--- config.mk ---
export PLATFORM = asap7
export DESIGN_NAME = uart_tx_drain
export DESIGN_NICKNAME = d
export VERILOG_FILES = /design/src/rtl/uart_pkg.sv /design/src/rtl/uart_baud_tick.sv /design/src/rtl/uart_tx_drain.sv
export SDC_FILE = /design/constraint.sdc
export NUM_CORES = 1
export LEC_CHECK = 0
export BUFFER_PORTS_ARGS = -buffer_cell BUFx2_ASAP7_75t_R
export CAP_MARGIN = 20
export CORE_MARGIN = 1
export CORE_UTILIZATION = 50
export CORNER = TC
export DETAILED_ROUTE_END_ITERATION = 10
export PLACE_DENSITY_LB_ADDON = 0.25
export SETUP_SLACK_MARGIN = 20.0
export SYNTH_ARGS = -nofsm -noshare
export SYNTH_HDL_FRONTEND = slang
export SYNTH_SLANG_ARGS = --single-unit
export TNS_END_PERCENT = 30
--- constraint.sdc ---
# times in ps, capacitances in fF
create_clock -name clk -period 330 [get_ports clk]
set_input_delay 16.5 -clock clk [delete_from_list [all_inputs] [get_ports clk]]
set_output_delay 16.5 -clock clk [all_outputs]
set_load 2 [all_outputs]
--- src/rtl/uart_pkg.sv ---
// Shared UART definitions: TX state encoding, baud counter sizing, line idle level.
// Also supplies the default `DATA_WIDTH (8) when the build does not define it.
// Optional parity is selected by the UART_TX_PARITY_EN macro in uart_tx_drain.
`ifndef DATA_WIDTH
`define DATA_WIDTH 8
`endif

package uart_pkg;

  typedef enum logic [2:0] {
    IDLE   = 3'd0,
    FETCH  = 3'd1,
    LOAD   = 3'd2,
    START  = 3'd3,
    DATA   = 3'd4,
    PARITY = 3'd5,
    STOP   = 3'd6
  } tx_state_t;

  localparam int DEF_CLKS_PER_BIT = 868;
  localparam int BAUD_CNT_W       = $clog2(DEF_CLKS_PER_BIT);
  localparam logic UART_IDLE      = 1'b1;

  // Counter width for a given divide ratio; never narrower than one bit.
  function automatic int baud_cnt_w(input int clks);
    return (clks > 1) ? $clog2(clks) : 1;
  endfunction

endpackage

--- src/rtl/uart_baud_tick.sv ---
// Bit-period timer: counts 0..CLKS_PER_BIT-1 and pulses tick on the last count.
// Held at zero while clr is high so every bit period starts aligned.
module uart_baud_tick
  import uart_pkg::*;
#(
  parameter int CLKS_PER_BIT = DEF_CLKS_PER_BIT
) (
  input  logic clk,
  input  logic rst,
  input  logic clr,
  output logic tick
);

  localparam int CW = baud_cnt_w(CLKS_PER_BIT);
  localparam logic [CW-1:0] LAST = CW'(CLKS_PER_BIT - 1);

  logic [CW-1:0] cnt;

  assign tick = !clr && (cnt == LAST);

  // Free-running divider that wraps on tick and parks at zero while cleared.
  always_ff @(posedge clk or negedge rst) begin
    if (!rst)        cnt <= '0;
    else if (clr)    cnt <= '0;
    else if (tick)   cnt <= '0;
    else             cnt <= cnt + 1'b1;
  end

endmodule

--- src/rtl/uart_tx_drain.sv ---
// Drains the CPU output FIFO onto an 8N1 (or 8E1) UART line, LSB first.
// Sequence per word: FETCH (read strobe) -> LOAD (capture) -> START -> DATA
// -> [PARITY] -> STOP, chaining straight into FETCH while words remain.
// Optional even parity bit: define UART_TX_PARITY_EN.
module uart_tx_drain
  import uart_pkg::*;
#(
  parameter int DATA_WIDTH   = `DATA_WIDTH,
  parameter int CLKS_PER_BIT = DEF_CLKS_PER_BIT,
  parameter int STOP_BITS    = 1
) (
  input  logic                  clk,
  input  logic                  rst,
  input  logic [DATA_WIDTH-1:0] fifo_data_out,
  input  logic                  fifo_empty,
  output logic                  fifo_read_enabled,
  input  logic                  tx_enable,
  output logic                  tx,
  output logic                  busy
);

  // Index covers both data bits and stop bits.
  localparam int IDX_W = $clog2(DATA_WIDTH + STOP_BITS);
  localparam logic [IDX_W-1:0] LAST_DATA = IDX_W'(DATA_WIDTH - 1);
  localparam logic [IDX_W-1:0] LAST_STOP = IDX_W'(STOP_BITS - 1);

  tx_state_t             state;
  logic [DATA_WIDTH-1:0] shift;
  logic [DATA_WIDTH-1:0] shift_nxt;
  logic [IDX_W-1:0]      bit_idx;
  logic                  tick;
  logic                  cnt_clr;
  logic                  can_start;
`ifdef UART_TX_PARITY_EN
  logic                  par;
`endif

  // Timer only runs while a bit is actually on the line.
  assign cnt_clr   = (state == IDLE) || (state == FETCH) || (state == LOAD);
  assign shift_nxt = shift >> 1;
  assign can_start = tx_enable && !fifo_empty;

  uart_baud_tick #(
    .CLKS_PER_BIT(CLKS_PER_BIT)
  ) u_baud (
    .clk  (clk),
    .rst  (rst),
    .clr  (cnt_clr),
    .tick (tick)
  );

  // Frame sequencer; tx, busy and the read strobe are all registered outputs.
  always_ff @(posedge clk or negedge rst) begin
    if (!rst) begin
      state             <= IDLE;
      tx                <= UART_IDLE;
      busy              <= 1'b0;
      fifo_read_enabled <= 1'b0;
      bit_idx           <= '0;
      shift             <= '0;
`ifdef UART_TX_PARITY_EN
      par               <= 1'b0;
`endif
    end else begin
      fifo_read_enabled <= 1'b0;
      case (state)
        IDLE: begin
          if (can_start) begin
            state             <= FETCH;
            fifo_read_enabled <= 1'b1;
            busy              <= 1'b1;
          end
        end
        FETCH: state <= LOAD;
        LOAD: begin
          // FIFO data is valid one cycle after the strobe.
          shift <= fifo_data_out;
`ifdef UART_TX_PARITY_EN
          par   <= ^fifo_data_out;
`endif
          state <= START;
          tx    <= 1'b0;
        end
        START: begin
          if (tick) begin
            state   <= DATA;
            tx      <= shift[0];
            bit_idx <= '0;
          end
        end
        DATA: begin
          if (tick) begin
            if (bit_idx == LAST_DATA) begin
              bit_idx <= '0;
`ifdef UART_TX_PARITY_EN
              state   <= PARITY;
              tx      <= par;
`else
              state   <= STOP;
              tx      <= UART_IDLE;
`endif
            end else begin
              bit_idx <= bit_idx + 1'b1;
              shift   <= shift_nxt;
              tx      <= shift_nxt[0];
            end
          end
        end
`ifdef UART_TX_PARITY_EN
        PARITY: begin
          if (tick) begin
            state   <= STOP;
            tx      <= UART_IDLE;
            bit_idx <= '0;
          end
        end
`endif
        STOP: begin
          if (tick) begin
            if (bit_idx == LAST_STOP) begin
              bit_idx <= '0;
              // Empty flag is sampled only here; later arrivals wait for IDLE.
              if (can_start) begin
                state             <= FETCH;
                fifo_read_enabled <= 1'b1;
              end else begin
                state <= IDLE;
                busy  <= 1'b0;
              end
            end else begin
              bit_idx <= bit_idx + 1'b1;
            end
          end
        end
        default: begin
          state <= IDLE;
          tx    <= UART_IDLE;
          busy  <= 1'b0;
        end
      endcase
    end
  end

endmodule

Word-level counts from Yosys, hierarchy flattened
Cells that the tools add are included.
{"block": "classes", "n_mux": 32, "reduce_logical": 17, "eq_ne": 15, "n_bitwise": 2, "addsub": 2}
{"cell": "$mux W10", "count": 2}
{"cell": "$mux W4", "count": 5}
{"cell": "$mux W3", "count": 6}
{"cell": "$pmux W3 S6", "count": 1}
{"cell": "$mux W8", "count": 2}
{"cell": "$ne A2 B2 Y1 const B", "count": 8}
{"cell": "$pmux W8 S2", "count": 1}
{"cell": "$pmux W4 S3", "count": 1}
{"cell": "$mux W1", "count": 11}
{"cell": "$add A10 B1 Y10 const B", "count": 1}
{"cell": "$eq A10 B10 Y1 const B", "count": 1}
{"cell": "$eq A3 B2 Y1 const B", "count": 2}
{"cell": "$eq A3 B3 Y1 const B", "count": 2}
{"cell": "$reduce_and A3 Y1", "count": 2}
{"cell": "$reduce_and A6 Y1", "count": 1}
{"cell": "$reduce_and A5 Y1", "count": 1}
{"cell": "$add A4 B1 Y4 const B", "count": 1}
{"cell": "$eq A4 B3 Y1 const B", "count": 1}
{"cell": "$logic_not A4 Y1", "count": 1}
{"cell": "$pmux W1 S4", "count": 1}
{"cell": "$reduce_and A4 Y1", "count": 1}
{"cell": "$reduce_or A4 Y1", "count": 1}
{"cell": "$eq A3 B1 Y1 const B", "count": 1}
{"cell": "$logic_not A3 Y1", "count": 1}
{"cell": "9 further kinds", "count": 13}
{"block": "totals", "ff_bits": 28, "elab_cells": 75, "out_inout_bits": 3}

Depth between registers and ports, before layout
Gate-level depths: netlist of the first run.
{"block": "depth", "depth_word": 7, "depth_mapped": 6, "ltp_nobuf": 5}

Modules after synthesis
A second synthesis of the first run with hierarchy kept.
{"block": "unflattened", "cells_unflattened": 178, "area_unflattened_um2": 24.757}
{"module": "uart_tx_drain", "cells_per_inst": 131, "seq_area_each_um2": 6.823, "instances": 1, "area_per_inst_um2": 17.365}
{"module": "uart_baud_tick", "cells_per_inst": 47, "seq_area_each_um2": 3.791, "instances": 1, "area_per_inst_um2": 7.392}

Worst setup path after synthesis of the first run
Ideal clock, no wire load.
{"block": "synth_timing", "path_type": "register to register", "startpoint": "register u_baud.cnt[0]", "endpoint": "register u_baud.cnt[9]", "setup_ps": 18.5, "path_slack_ps": 44.7, "stages_incl_launch_ff": 6, "required_time_ps": 311.5, "path_buffers": 0, "arrival_ps": 266.8, "cell_sequence": "DFFASRHQNx1 -> OR5x1 -> OR3x1 -> OR3x1 -> XOR2x2 -> AND2x4"}
{"block": "synth_between", "elab_chain_cells": 4, "elab_cells_between_ends": 5, "cone_classes": "add/sub: 1; eq/ne: 1; mux: 2; reduce/logical: 1"}
{"item": "from (decl)", "line_no": "uart_baud_tick.sv:17", "text": "logic [CW-1:0] cnt;"}
{"item": "from (signal assigned)", "line_no": "uart_baud_tick.sv:26", "text": "else cnt <= cnt + 1'b1;"}
{"item": "branches (longest 2 deep; another with $add A10 B1 Y10)"}
{"item": "$mux W10 *", "line_no": "uart_baud_tick.sv:25", "text": "else if (tick) cnt <= '0;"}
{"item": "$mux W10 *", "line_no": "uart_baud_tick.sv:24", "text": "else if (clr) cnt <= '0;"}
Mark *: on every way between the ends.
A chain may end at the register's enable or synchronous reset.

Worst setup path after layout of the first run
{"block": "layout_timing", "startpoint": "register state[0]", "endpoint": "register state[1]"}
{"block": "layout_between", "elab_chain_cells": 7, "elab_cells_between_ends": 18, "cone_classes": "eq/ne: 11; mux: 1; reduce/logical: 6"}
{"item": "from (decl)", "line_no": "uart_tx_drain.sv:27", "text": "tx_state_t state;"}
{"item": "from (signal assigned)", "line_no": "uart_tx_drain.sv:55", "text": "state <= IDLE;"}
{"item": "from (signal assigned)", "line_no": "uart_tx_drain.sv:69", "text": "state <= FETCH;"}
{"item": "from (signal assigned)", "line_no": "uart_tx_drain.sv:74", "text": "FETCH: state <= LOAD;"}
{"item": "$eq A3 B1 Y1 or $logic_not A3 Y1 (tied branches)", "line_no": "uart_tx_drain.sv:39, uart_tx_drain.sv:66"}
{"item": "$logic_or A1 B1 Y1 (2 in series)", "line_no": "uart_tx_drain.sv:39", "text": "assign cnt_clr = (state == IDLE) || (state == FETCH) || (state == LOAD);"}
{"item": "$logic_not A1 Y1", "line_no": "uart_baud_tick.sv:19", "text": "assign tick = !clr && (cnt == LAST);"}
{"item": "$logic_and A1 B1 Y1", "line_no": "uart_baud_tick.sv:19"}
{"item": "$ne A2 B2 Y1 (no line)"}
{"item": "$reduce_and A6 Y1 (no line)"}
Several ways; a longest one is shown, not always the timed one.

==> metrics.txt, run 1 <==
status=finished clean; PD cells=14200 nW/um^2; area grow syn2layout=18.0%; Setup TNS=0 ps; Sw Pwr=0.000187 W; Initial Utilization=between 50% and 60%; # clock sinks=28; Clk pin slew, worst setup/hold paths=47 ps; nets=approximately 240; Final Hold Fails=0; TritonCTS clock tree=built; worst path required time=367 ps; sequential share of the synthesized area=42.0%; FF-to-FF End=state[1]; antenna violation net count after detailed routing=0; full die area=83.0 um^2; Top FF cell, synth=DFFASRHQNx1; Combinational Power Share=54.2%; share of cells above drive strength 1=about 25%; CP endpoint=state[1]; launch point of the worst path=state[0]; DRC=0; period utilization=a little over 90%; number of synthesized register bits=28; number of global-route vias before repair=1712; Setup-failing EPs final=0; total gr overflow=0; Worst Max-Slew Pin Slew=119 ps; main area contributors after synthesis=DFFASRHQNx1 (42%), AND3x1 (6.2%), AND4x1 (6.1%); core area=49.7 um^2; Leakage Power=between 15 and 20 nW; later-pin clock latency in the skew report=52 ps; R2R cell count=5; Root Buffer=BUFx2; Achievable Freq=3.32 GHz; crit path launch type=flip-flop; Critical Path AT=338 ps; DR WL/cell=1.54 um; DRT iter0 DRCs=30; Core Rows=26; number of I/O pins=15; postcts setup bufs=0; origin of the critical flop-to-flop path=state[0]; WL final=~440 um; RSZ-0062 raised after global routing=false; syn_area_per_cell=0.140 um^2; placed inst area=28.9 um^2; largest net degree at the start of global routing=28; sw frac=44.2%; Chip Width=9.11 um; Synth cell types=32; crit path max fanout=7; peak supply drop=about 3.4 mV; vias per cell=around 6.4; worst clock skew=slightly below 6 ps; area leader, netlist=DFFASRHQNx1; Hold/Removal Path Class=input port to flip-flop; first-pass GRT wire length=741 um; asr flop ratio synth=100%; GPL Wtd Cong=around 0.53; final instance area=29.8 um^2; Netlist Area Pre-Place=25.3 um^2; I/O Buffers=14; vias=1809; Slew Limit Fails=0; Num CTS Buffers=3; drt first pass iters=3; slew margin rel.=62.8%; # diodes=0; r2r setup slk=29 ps; share of the synthesized area in the top cell type=42.0%; GRT Util Overall=approximately 7.0%; max-cap violations=0; Sequential Power Share=34.1%; clock power share=11.7%; yosys warns=1; Max clock buf depth=2; Post-Synthesis Cells=180; internal power=between 0.0002 and 0.00025 W; die height=roughly 9 um; hold path depth=4; H-tree levels=1; CP Capture Type=flip-flop; critical path class=flip-flop to flip-flop; Min Hold Slack=4.76 ps; detailed placement HPWL=313 um; crit path time final=301 ps; cts repair resizes=0
final cells by class:
cell class / count / area (um^2)
multi-input cells: 129 / 13.4
fillers: 287 / 19.8
clock buffers: 4 / 0.394
inverters: 15 / 0.656
well taps: 52 / 1.52
flip-flops and latches: 28 / 10.6
repair buffers: 27 / 2.06
tie cells: 28 / 1.22
sequential cells by signal (all words and copies together), names as in the netlist:
signal / cells
u_baud.cnt: 10
shift: 8
bit_idx: 4
state: 3
busy: 1
fifo_read_enabled: 1
tx: 1
cells in the final DEF, fill, tap and decap left out, types with 3 or more instances in the layout:
cell type / Yosys / routed
OAI22x1: 3 / 3
AND2x2: 8 / 8
NOR2x1: 6 / 6
BUFx3: 1 / 6
OAI21x1: 6 / 6
NAND2x1: 16 / 16
AND3x1: 18 / 18
OR2x2: 6 / 6
AOI21x1: 7 / 7
DFFASRHQNx1: 28 / 28
INVx1: 15 / 15
BUFx2: 5 / 24
TIEHIx1: 1 / 28
OR3x1: 13 / 13
AND4x1: 15 / 15
AO21x1: 11 / 11
worst max-delay path, stage by stage (launching register included):
cell and delay [ps]:
DFFASRHQNx1 98, BUFx3 39, OR3x1 41, AO32x1 45, NAND3x1 30, AO211x2 33
per-layer routing:
| layer | global-route usage, % | wire length, um |
|---|---|---|
| M4 | 1.34 | 28 |
| M2 | 16.9 | 178 |
| M3 | 14.3 | 219 |
| M7 | 0 | 0 |
| M6 | 0 | 0 |
| M5 | 1.34 | 7 |
through the flow:
step,power [W],setup slack (ps),instances,utilization [%]
2_1_floorplan,0.000340,44.7,207,-
3_3_place_gp,0.000373,39.3,272,58.3
3_5_place_dp,0.000374,35.7,272,58.3
4_1_cts,0.000423,31.5,283,60.1
5_1_grt,0.000439,24.1,283,60.1
6_report,0.000422,29.1,283,60.1
kinds of logic (layout without fill, tap and decap cells):
| kind of cell | after synthesis | after routing | synth area share, % |
|---|---|---|---|
| and+or+nand+nor | 90 | 90 | 33.8 |
| xor gates and xnor gates | 2 | 2 | 1.27 |
| DFF | 28 | 28 | 42.0 |
| AOI/OAI and AO/OA | 37 | 37 | 17.8 |
| other | 1 | 28 | 0.173 |
| buffers and inverters | 22 | 46 | 4.96 |
cell usage after synthesis, types with 5 or more instances:
| library cell | n |
|---|---|
| OR3x1 | 13 |
| AO21x1 | 11 |
| BUFx2 | 5 |
| AND4x1 | 15 |
| INVx1 | 15 |
| AND3x1 | 18 |
| NAND2x1 | 16 |
| OR2x2 | 6 |
| NOR2x1 | 6 |
| AOI21x1 | 7 |
| DFFASRHQNx1 | 28 |
| OAI21x1 | 6 |
| AND2x2 | 8 |
worst min path at each step:
stage	from	end	slack (ps)
CTS	fifo_empty	fifo_read_enabled	3
floorplan	rst	tx	-10
detailed placement	rst	busy	42
global route	fifo_empty	fifo_read_enabled	4
finish	fifo_empty	fifo_read_enabled	5
global placement	rst	busy	42
power groups by stage:
| stage | sequential [W] | clock [W] | combinational [W] |
|---|---|---|---|
| after floorplan | 0.000141 | 0 | 0.000199 |
| after global placement | 0.000147 | 0 | 0.000226 |
| after detailed placement | 0.000148 | 0 | 0.000226 |
| after CTS | 0.000144 | 0.0000505 | 0.000228 |
| after global routing | 0.000147 | 0.0000526 | 0.000239 |
| final | 0.000144 | 0.0000493 | 0.000229 |
timing repair:
item,4_1_cts,5_1_grt
endpoints found under the setup margin,0,0
endpoints found under the hold margin,30,0
hold buffers,7,0
Power figures use the tool's default switching activity.
==> run 2: changes to the inputs <==
Settings changed: CORE_UTILIZATION 50 to 45.
==> metrics.txt, run 2 (synthesis results as in run 1) <==
status=finished clean; placed insts=277 (+1.8%); # diodes=0 (unchanged); GR peak layer=M2; H-tree levels=1 (unchanged); PD cells=14300 nW/um^2 (+0.75%); number of global-route vias before repair=1693 (-1.1%); DRT iter0 DRCs=25 (-17%); DR WL/cell=1.53 um (-0.38%); period utilization=90.5% (-0.69 points); M4 usage=1.10% (-0.23 points); later-pin clock latency in the skew report=52 ps (about the same); worst path cell trace=OR5x1 > OR3x1 > OR3x1 > XOR2x2 > AND2x4; Root Buffer=BUFx2; critical path class=flip-flop to flip-flop; Slew Limit Fails=0 (unchanged); largest net degree at the start of global routing=28 (unchanged); Setup TNS=0 ps (unchanged); Setup-failing EPs final=0 (unchanged); total gr overflow=0 (unchanged); Leakage Power=20.0 nW (+1.9%); Worst Max-Slew Pin Slew=118 ps (-1.62 ps); crit path time final=299 ps (-2.29 ps); Chip Width=9.50 um (+4.2%); Hold/Removal Path Class=input port to flip-flop; max reg flops=10 (unchanged); CP Capture Type=flip-flop; final instance area=30.2 um^2 (+1.1%); postcts setup bufs=0 (unchanged); drt first pass iters=2 (-1); Clk pin slew, worst setup/hold paths=47 ps (about the same); Critical Path AT=341 ps (+3 ps); hold path depth=4 (unchanged); Achievable Freq=3.35 GHz (+0.77%); slew margin rel.=63.3% (+0.51 points); slack of the critical path=31.4 ps (+2.29 ps); worst path required time=372 ps (+5 ps); TritonCTS clock tree=built; CP Buf/Inv Count=0 (-1); detailed placement HPWL=326 um (+4.2%); Core Util, Final=55.5% (-4.6 points); Layout Cells excl Fill=288 (+1.8%); biggest regs=u_baud.cnt: 10 flops, shift: 8 flops, bit_idx: 4 flops; share of cells above drive strength 1=25.6% (+0.97 points); DRC=0 (unchanged); first-pass GRT wire length=761 um (+2.7%); R2R cell count=5 (unchanged); r2r setup slk=31 ps (+2 ps); max-cap violations=0 (unchanged); Final Hold Fails=0 (unchanged); RSZ-0062 raised after global routing=false; crit path launch type=flip-flop; peak supply drop=3.63 mV (+7.6%); Initial Utilization=46.5% (-4.4 points); M3 usage in global routing=12.6% (-1.7 points); core area=54.3 um^2 (+9.4%); global routing M2 resource utilization=16.0% (-0.85 points); full die area=90.2 um^2 (+8.6%); GRT Util Overall=6.45% (-0.54 points); nets=247 (+1.2%); # clock sinks=28 (unchanged); Max clock buf depth=2 (unchanged); origin of the critical flop-to-flop path=u_baud.cnt[0]; worst clock skew=5.68 ps (-0.127 ps); cell family with most CP delay=simple AND/OR/NAND/NOR gates; Critical Path Slowest Stage Cell=DFFASRHQNx1; WL final=441 um (+1.4%); Hold EP=fifo_read_enabled; most frequent cells in the layout=DFFASRHQNx1 (28), TIEHIx1 (28), BUFx2 (24), AND3x1 (18), NAND2x1 (16); number of I/O pins=15 (unchanged); Hold Startpoint=fifo_empty; area grow syn2layout=19.3%; Place WS=37.2 ps (+1.50 ps); I/O Buffers=14 (unchanged); Core Rows=27 (+3.8%); hold-fix buffers at CTS=7 (unchanged); FF-to-FF End=u_baud.cnt[9]; placed inst area=29.2 um^2 (+1.1%); cts repair resizes=0 (unchanged); biggest cell delay along the critical path=89 ps (-9 ps); Num CTS Buffers=3 (unchanged); vias=1874 (+3.6%); Top cell by count, worst path=OR3x1; Largest Register=u_baud.cnt; antenna violation net count after detailed routing=0 (unchanged); die height=9.50 um (+4.2%); GPL Wtd Cong=0.517 (-3.0%); crit path max fanout=6 (-1); vias per cell=6.51 (+1.8%)
run 2: changes by cell type in the layout (fill, tap and decap cells not counted):
cell / change
BUFx3: +3
run 2: how the worst max path moves through the flow:
stage / start / to / slack [ps] / cells after the start
global route: u_baud.cnt[0] / u_baud.cnt[9] / 22 / 5
finish: u_baud.cnt[0] / u_baud.cnt[9] / 31 / 5
global placement: u_baud.cnt[0] / u_baud.cnt[9] / 40 / 5
floorplan: u_baud.cnt[0] / u_baud.cnt[9] / 45 / 5
CTS: u_baud.cnt[0] / u_baud.cnt[9] / 33 / 5
detailed placement: u_baud.cnt[0] / u_baud.cnt[9] / 37 / 5
run 2: final cells by class:
type	instances	area, um^2
Timing Repair Buffer	30	2.32
Clock buffer	4	0.394
Multi-Input combinational cell	129	13.4
Tap cell	54	1.57
Tie cell	28	1.22
Sequential cell	28	10.6
Fill cell	311	24.2
Inverter	15	0.656
run 2: metal layers:
| metal | vias up | routed length (um) |
|---|---|---|
| M1 | 722 | - |
| M2 | 1078 | 190 |
| M3 | 65 | 221 |
| M4 | 9 | 23 |
| M5 | 0 | 6 |
| M6 | 0 | 0 |
| M7 | - | 0 |
run 2: metrics by stage:
stage	power, W	hold slack, ps
finish	0.000430	5.51
global route	0.000448	4.93
CTS	0.000431	3.61
detailed placement	0.000382	41.2
global placement	0.000380	40.7
floorplan	0.000340	-10.2
run 2: worst min-delay path, stage by stage:
cell and delay [ps]:
BUFx2 13, BUFx2 19, NOR2x1 13, AND3x1 18
run 2: power by group:
part	switching (W)	leakage, nW	total, W	internal (W)
Combinational	0.000126	15.1	0.000231	0.000106
Clock	0.0000292	0.443	0.0000488	0.0000196
Sequential	0.0000340	4.51	0.000150	0.000116
==> run 3: changes to the inputs <==
Settings changed: REMOVE_ABC_BUFFERS from default to 1.
==> metrics.txt, run 3 (synthesis results as in run 1) <==
peak supply drop=3.11 mV (-14%); WL final=424 um (-3.9%); detailed placement HPWL=319 um (-2.3%); GPL Wtd Cong=0.526 (+1.6%); crit path time final=304 ps (+5.78 ps); DRT iter0 DRCs=56 (+120%); Slew Limit Fails=0 (unchanged); TritonCTS clock tree=built; status=finished clean; nets=246 (-0.40%); Hold/Removal Path Class=input port to flip-flop; r2r setup slk=26 ps (-6 ps); Final Hold Fails=0 (unchanged); number of global-route vias before repair=1708 (+0.89%); worst clock skew=5.06 ps (-0.626 ps); final instance area=29.9 um^2 (-0.68%); R2R cell count=5 (unchanged); critical path class=flip-flop to flip-flop; RSZ-0062 raised after global routing=false; total gr overflow=0 (unchanged); first-pass GRT wire length=714 um (-6.2%); largest net degree at the start of global routing=28 (unchanged); FF-to-FF End=u_baud.cnt[9]; number of I/O pins=15 (unchanged); Num CTS Buffers=3 (unchanged); full die area=90.2 um^2 (unchanged); die height=9.50 um (unchanged); origin of the critical flop-to-flop path=u_baud.cnt[0]; antenna violation net count after detailed routing=0 (unchanged); most frequent cells in the layout=DFFASRHQNx1 (28), TIEHIx1 (28), BUFx2 (24), AND3x1 (18), NAND2x1 (16); Achievable Freq=3.29 GHz (-1.9%); Setup TNS=0 ps (unchanged); launch point of the worst path=u_baud.cnt[0]; Clk pin slew, worst setup/hold paths=43 ps (-4 ps); Initial Utilization=46.5% (unchanged); # diodes=0 (unchanged); crit path max fanout=6 (unchanged); placed inst area=29.2 um^2 (about the same); CP Capture Type=flip-flop; later-pin clock latency in the skew report=50 ps (-2 ps); area grow syn2layout=18.5%; Root Buffer=BUFx2; share of cells above drive strength 1=25.0% (-0.64 points); period utilization=92.2% (+1.8 points); crit path launch type=flip-flop; slew margin rel.=63.5% (+0.17 points); DR WL/cell=1.48 um (-3.2%); # clock sinks=28 (unchanged); biggest regs=u_baud.cnt: 10 flops, shift: 8 flops, bit_idx: 4 flops; I/O Buffers=14 (unchanged); postcts setup bufs=0 (unchanged); vias per cell=6.33 (-2.7%); DRC=0 (unchanged); max reg flops=10 (unchanged); Critical Path AT=341 ps (about the same); vias=1810 (-3.4%); Leakage Power=19.8 nW (-1.2%); max-cap violations=0 (unchanged); Core Rows=27 (unchanged); Largest Register=u_baud.cnt; Worst Max-Slew Pin Slew=117 ps (-0.546 ps); CP endpoint=u_baud.cnt[9]; drt first pass iters=2 (unchanged); total power=0.000416 W (-3.2%); PD cells=13900 nW/um^2 (-2.6%); GRT Util Overall=6.10% (-0.35 points); Setup-failing EPs final=0 (unchanged); H-tree levels=1 (unchanged); core area=54.3 um^2 (unchanged); Max clock buf depth=2 (unchanged); worst path required time=366 ps (-6 ps); Chip Width=9.50 um (unchanged)
## run 3: cell types whose count changed in the layout (fill, tap and decap cells not counted)
cell | previous run | this run
BUFx8 | 1 | 0
BUFx3 | 9 | 7
BUFx6f | 0 | 1
## run 3: per-layer routing
metal | global-route usage (%) | vias to the layer above | routed length, um
M2 | 14.4 | 1005 | 186
M4 | 1.29 | 12 | 24
M6 | 0 | 0 | 0
M1 | - | 719 | -
M7 | 0 | - | 0
M3 | 12.4 | 74 | 206
M5 | 1.39 | 0 | 6
## run 3: worst min-delay path by stage
| stage | startpoint | endpoint | slack [ps] | depth (start not counted) |
|---|---|---|---|---|
| 3_5_place_dp | rst | bit_idx[2] | 41 | 1 |
| 3_3_place_gp | rst | bit_idx[2] | 41 | 1 |
| 6_report | fifo_empty | fifo_read_enabled | 6 | 4 |
| 5_1_grt | fifo_empty | fifo_read_enabled | 4 | 4 |
| 4_1_cts | fifo_empty | fifo_read_enabled | 5 | 4 |
| 2_1_floorplan | rst | tx | -10 | 0 |
## run 3: cell type report
type	instances	area (um^2)
fill	326	24.4
tap	54	1.57
clock buffer	3	0.219
multi-input combinational	129	13.4
inverter	15	0.656
tie	28	1.22
sequential	28	10.6
timing repair buffer	29	2.29
## run 3: repair_timing
item	4_1_cts	5_1_grt
hold buffers	7	0
gates resized for setup	0	0
hold endpoints to repair	30	0
endpoints found under the setup margin	0	0
## run 3: power by group
group	internal, W	switching (W)	leakage [nW]
clock network	0.00000957	0.0000273	0.205
logic	0.000105	0.000136	15.1
registers	0.000116	0.0000224	4.51
total	0.000230	0.000186	19.8
## run 3: through the flow
step | setup slack, ps | util (%) | hold slack (ps) | instances
2_1_floorplan | -12.9 | - | -10.2 | 200
4_1_cts | 27.0 | 55.1 | 4.93 | 286
5_1_grt | 24.1 | 55.1 | 3.99 | 286
6_report | 25.6 | 55.1 | 6.37 | 286
3_3_place_gp | 39.2 | 53.8 | 41.5 | 276
3_5_place_dp | 34.6 | 53.8 | 41.4 | 276
## run 3: worst max-delay path, cell delays in order (launching register included)
cell and delay, ps:
DFFASRHQNx1 88, OR5x1 66, OR3x1 43, OR3x1 37, XOR2x2 37, AND2x4 18
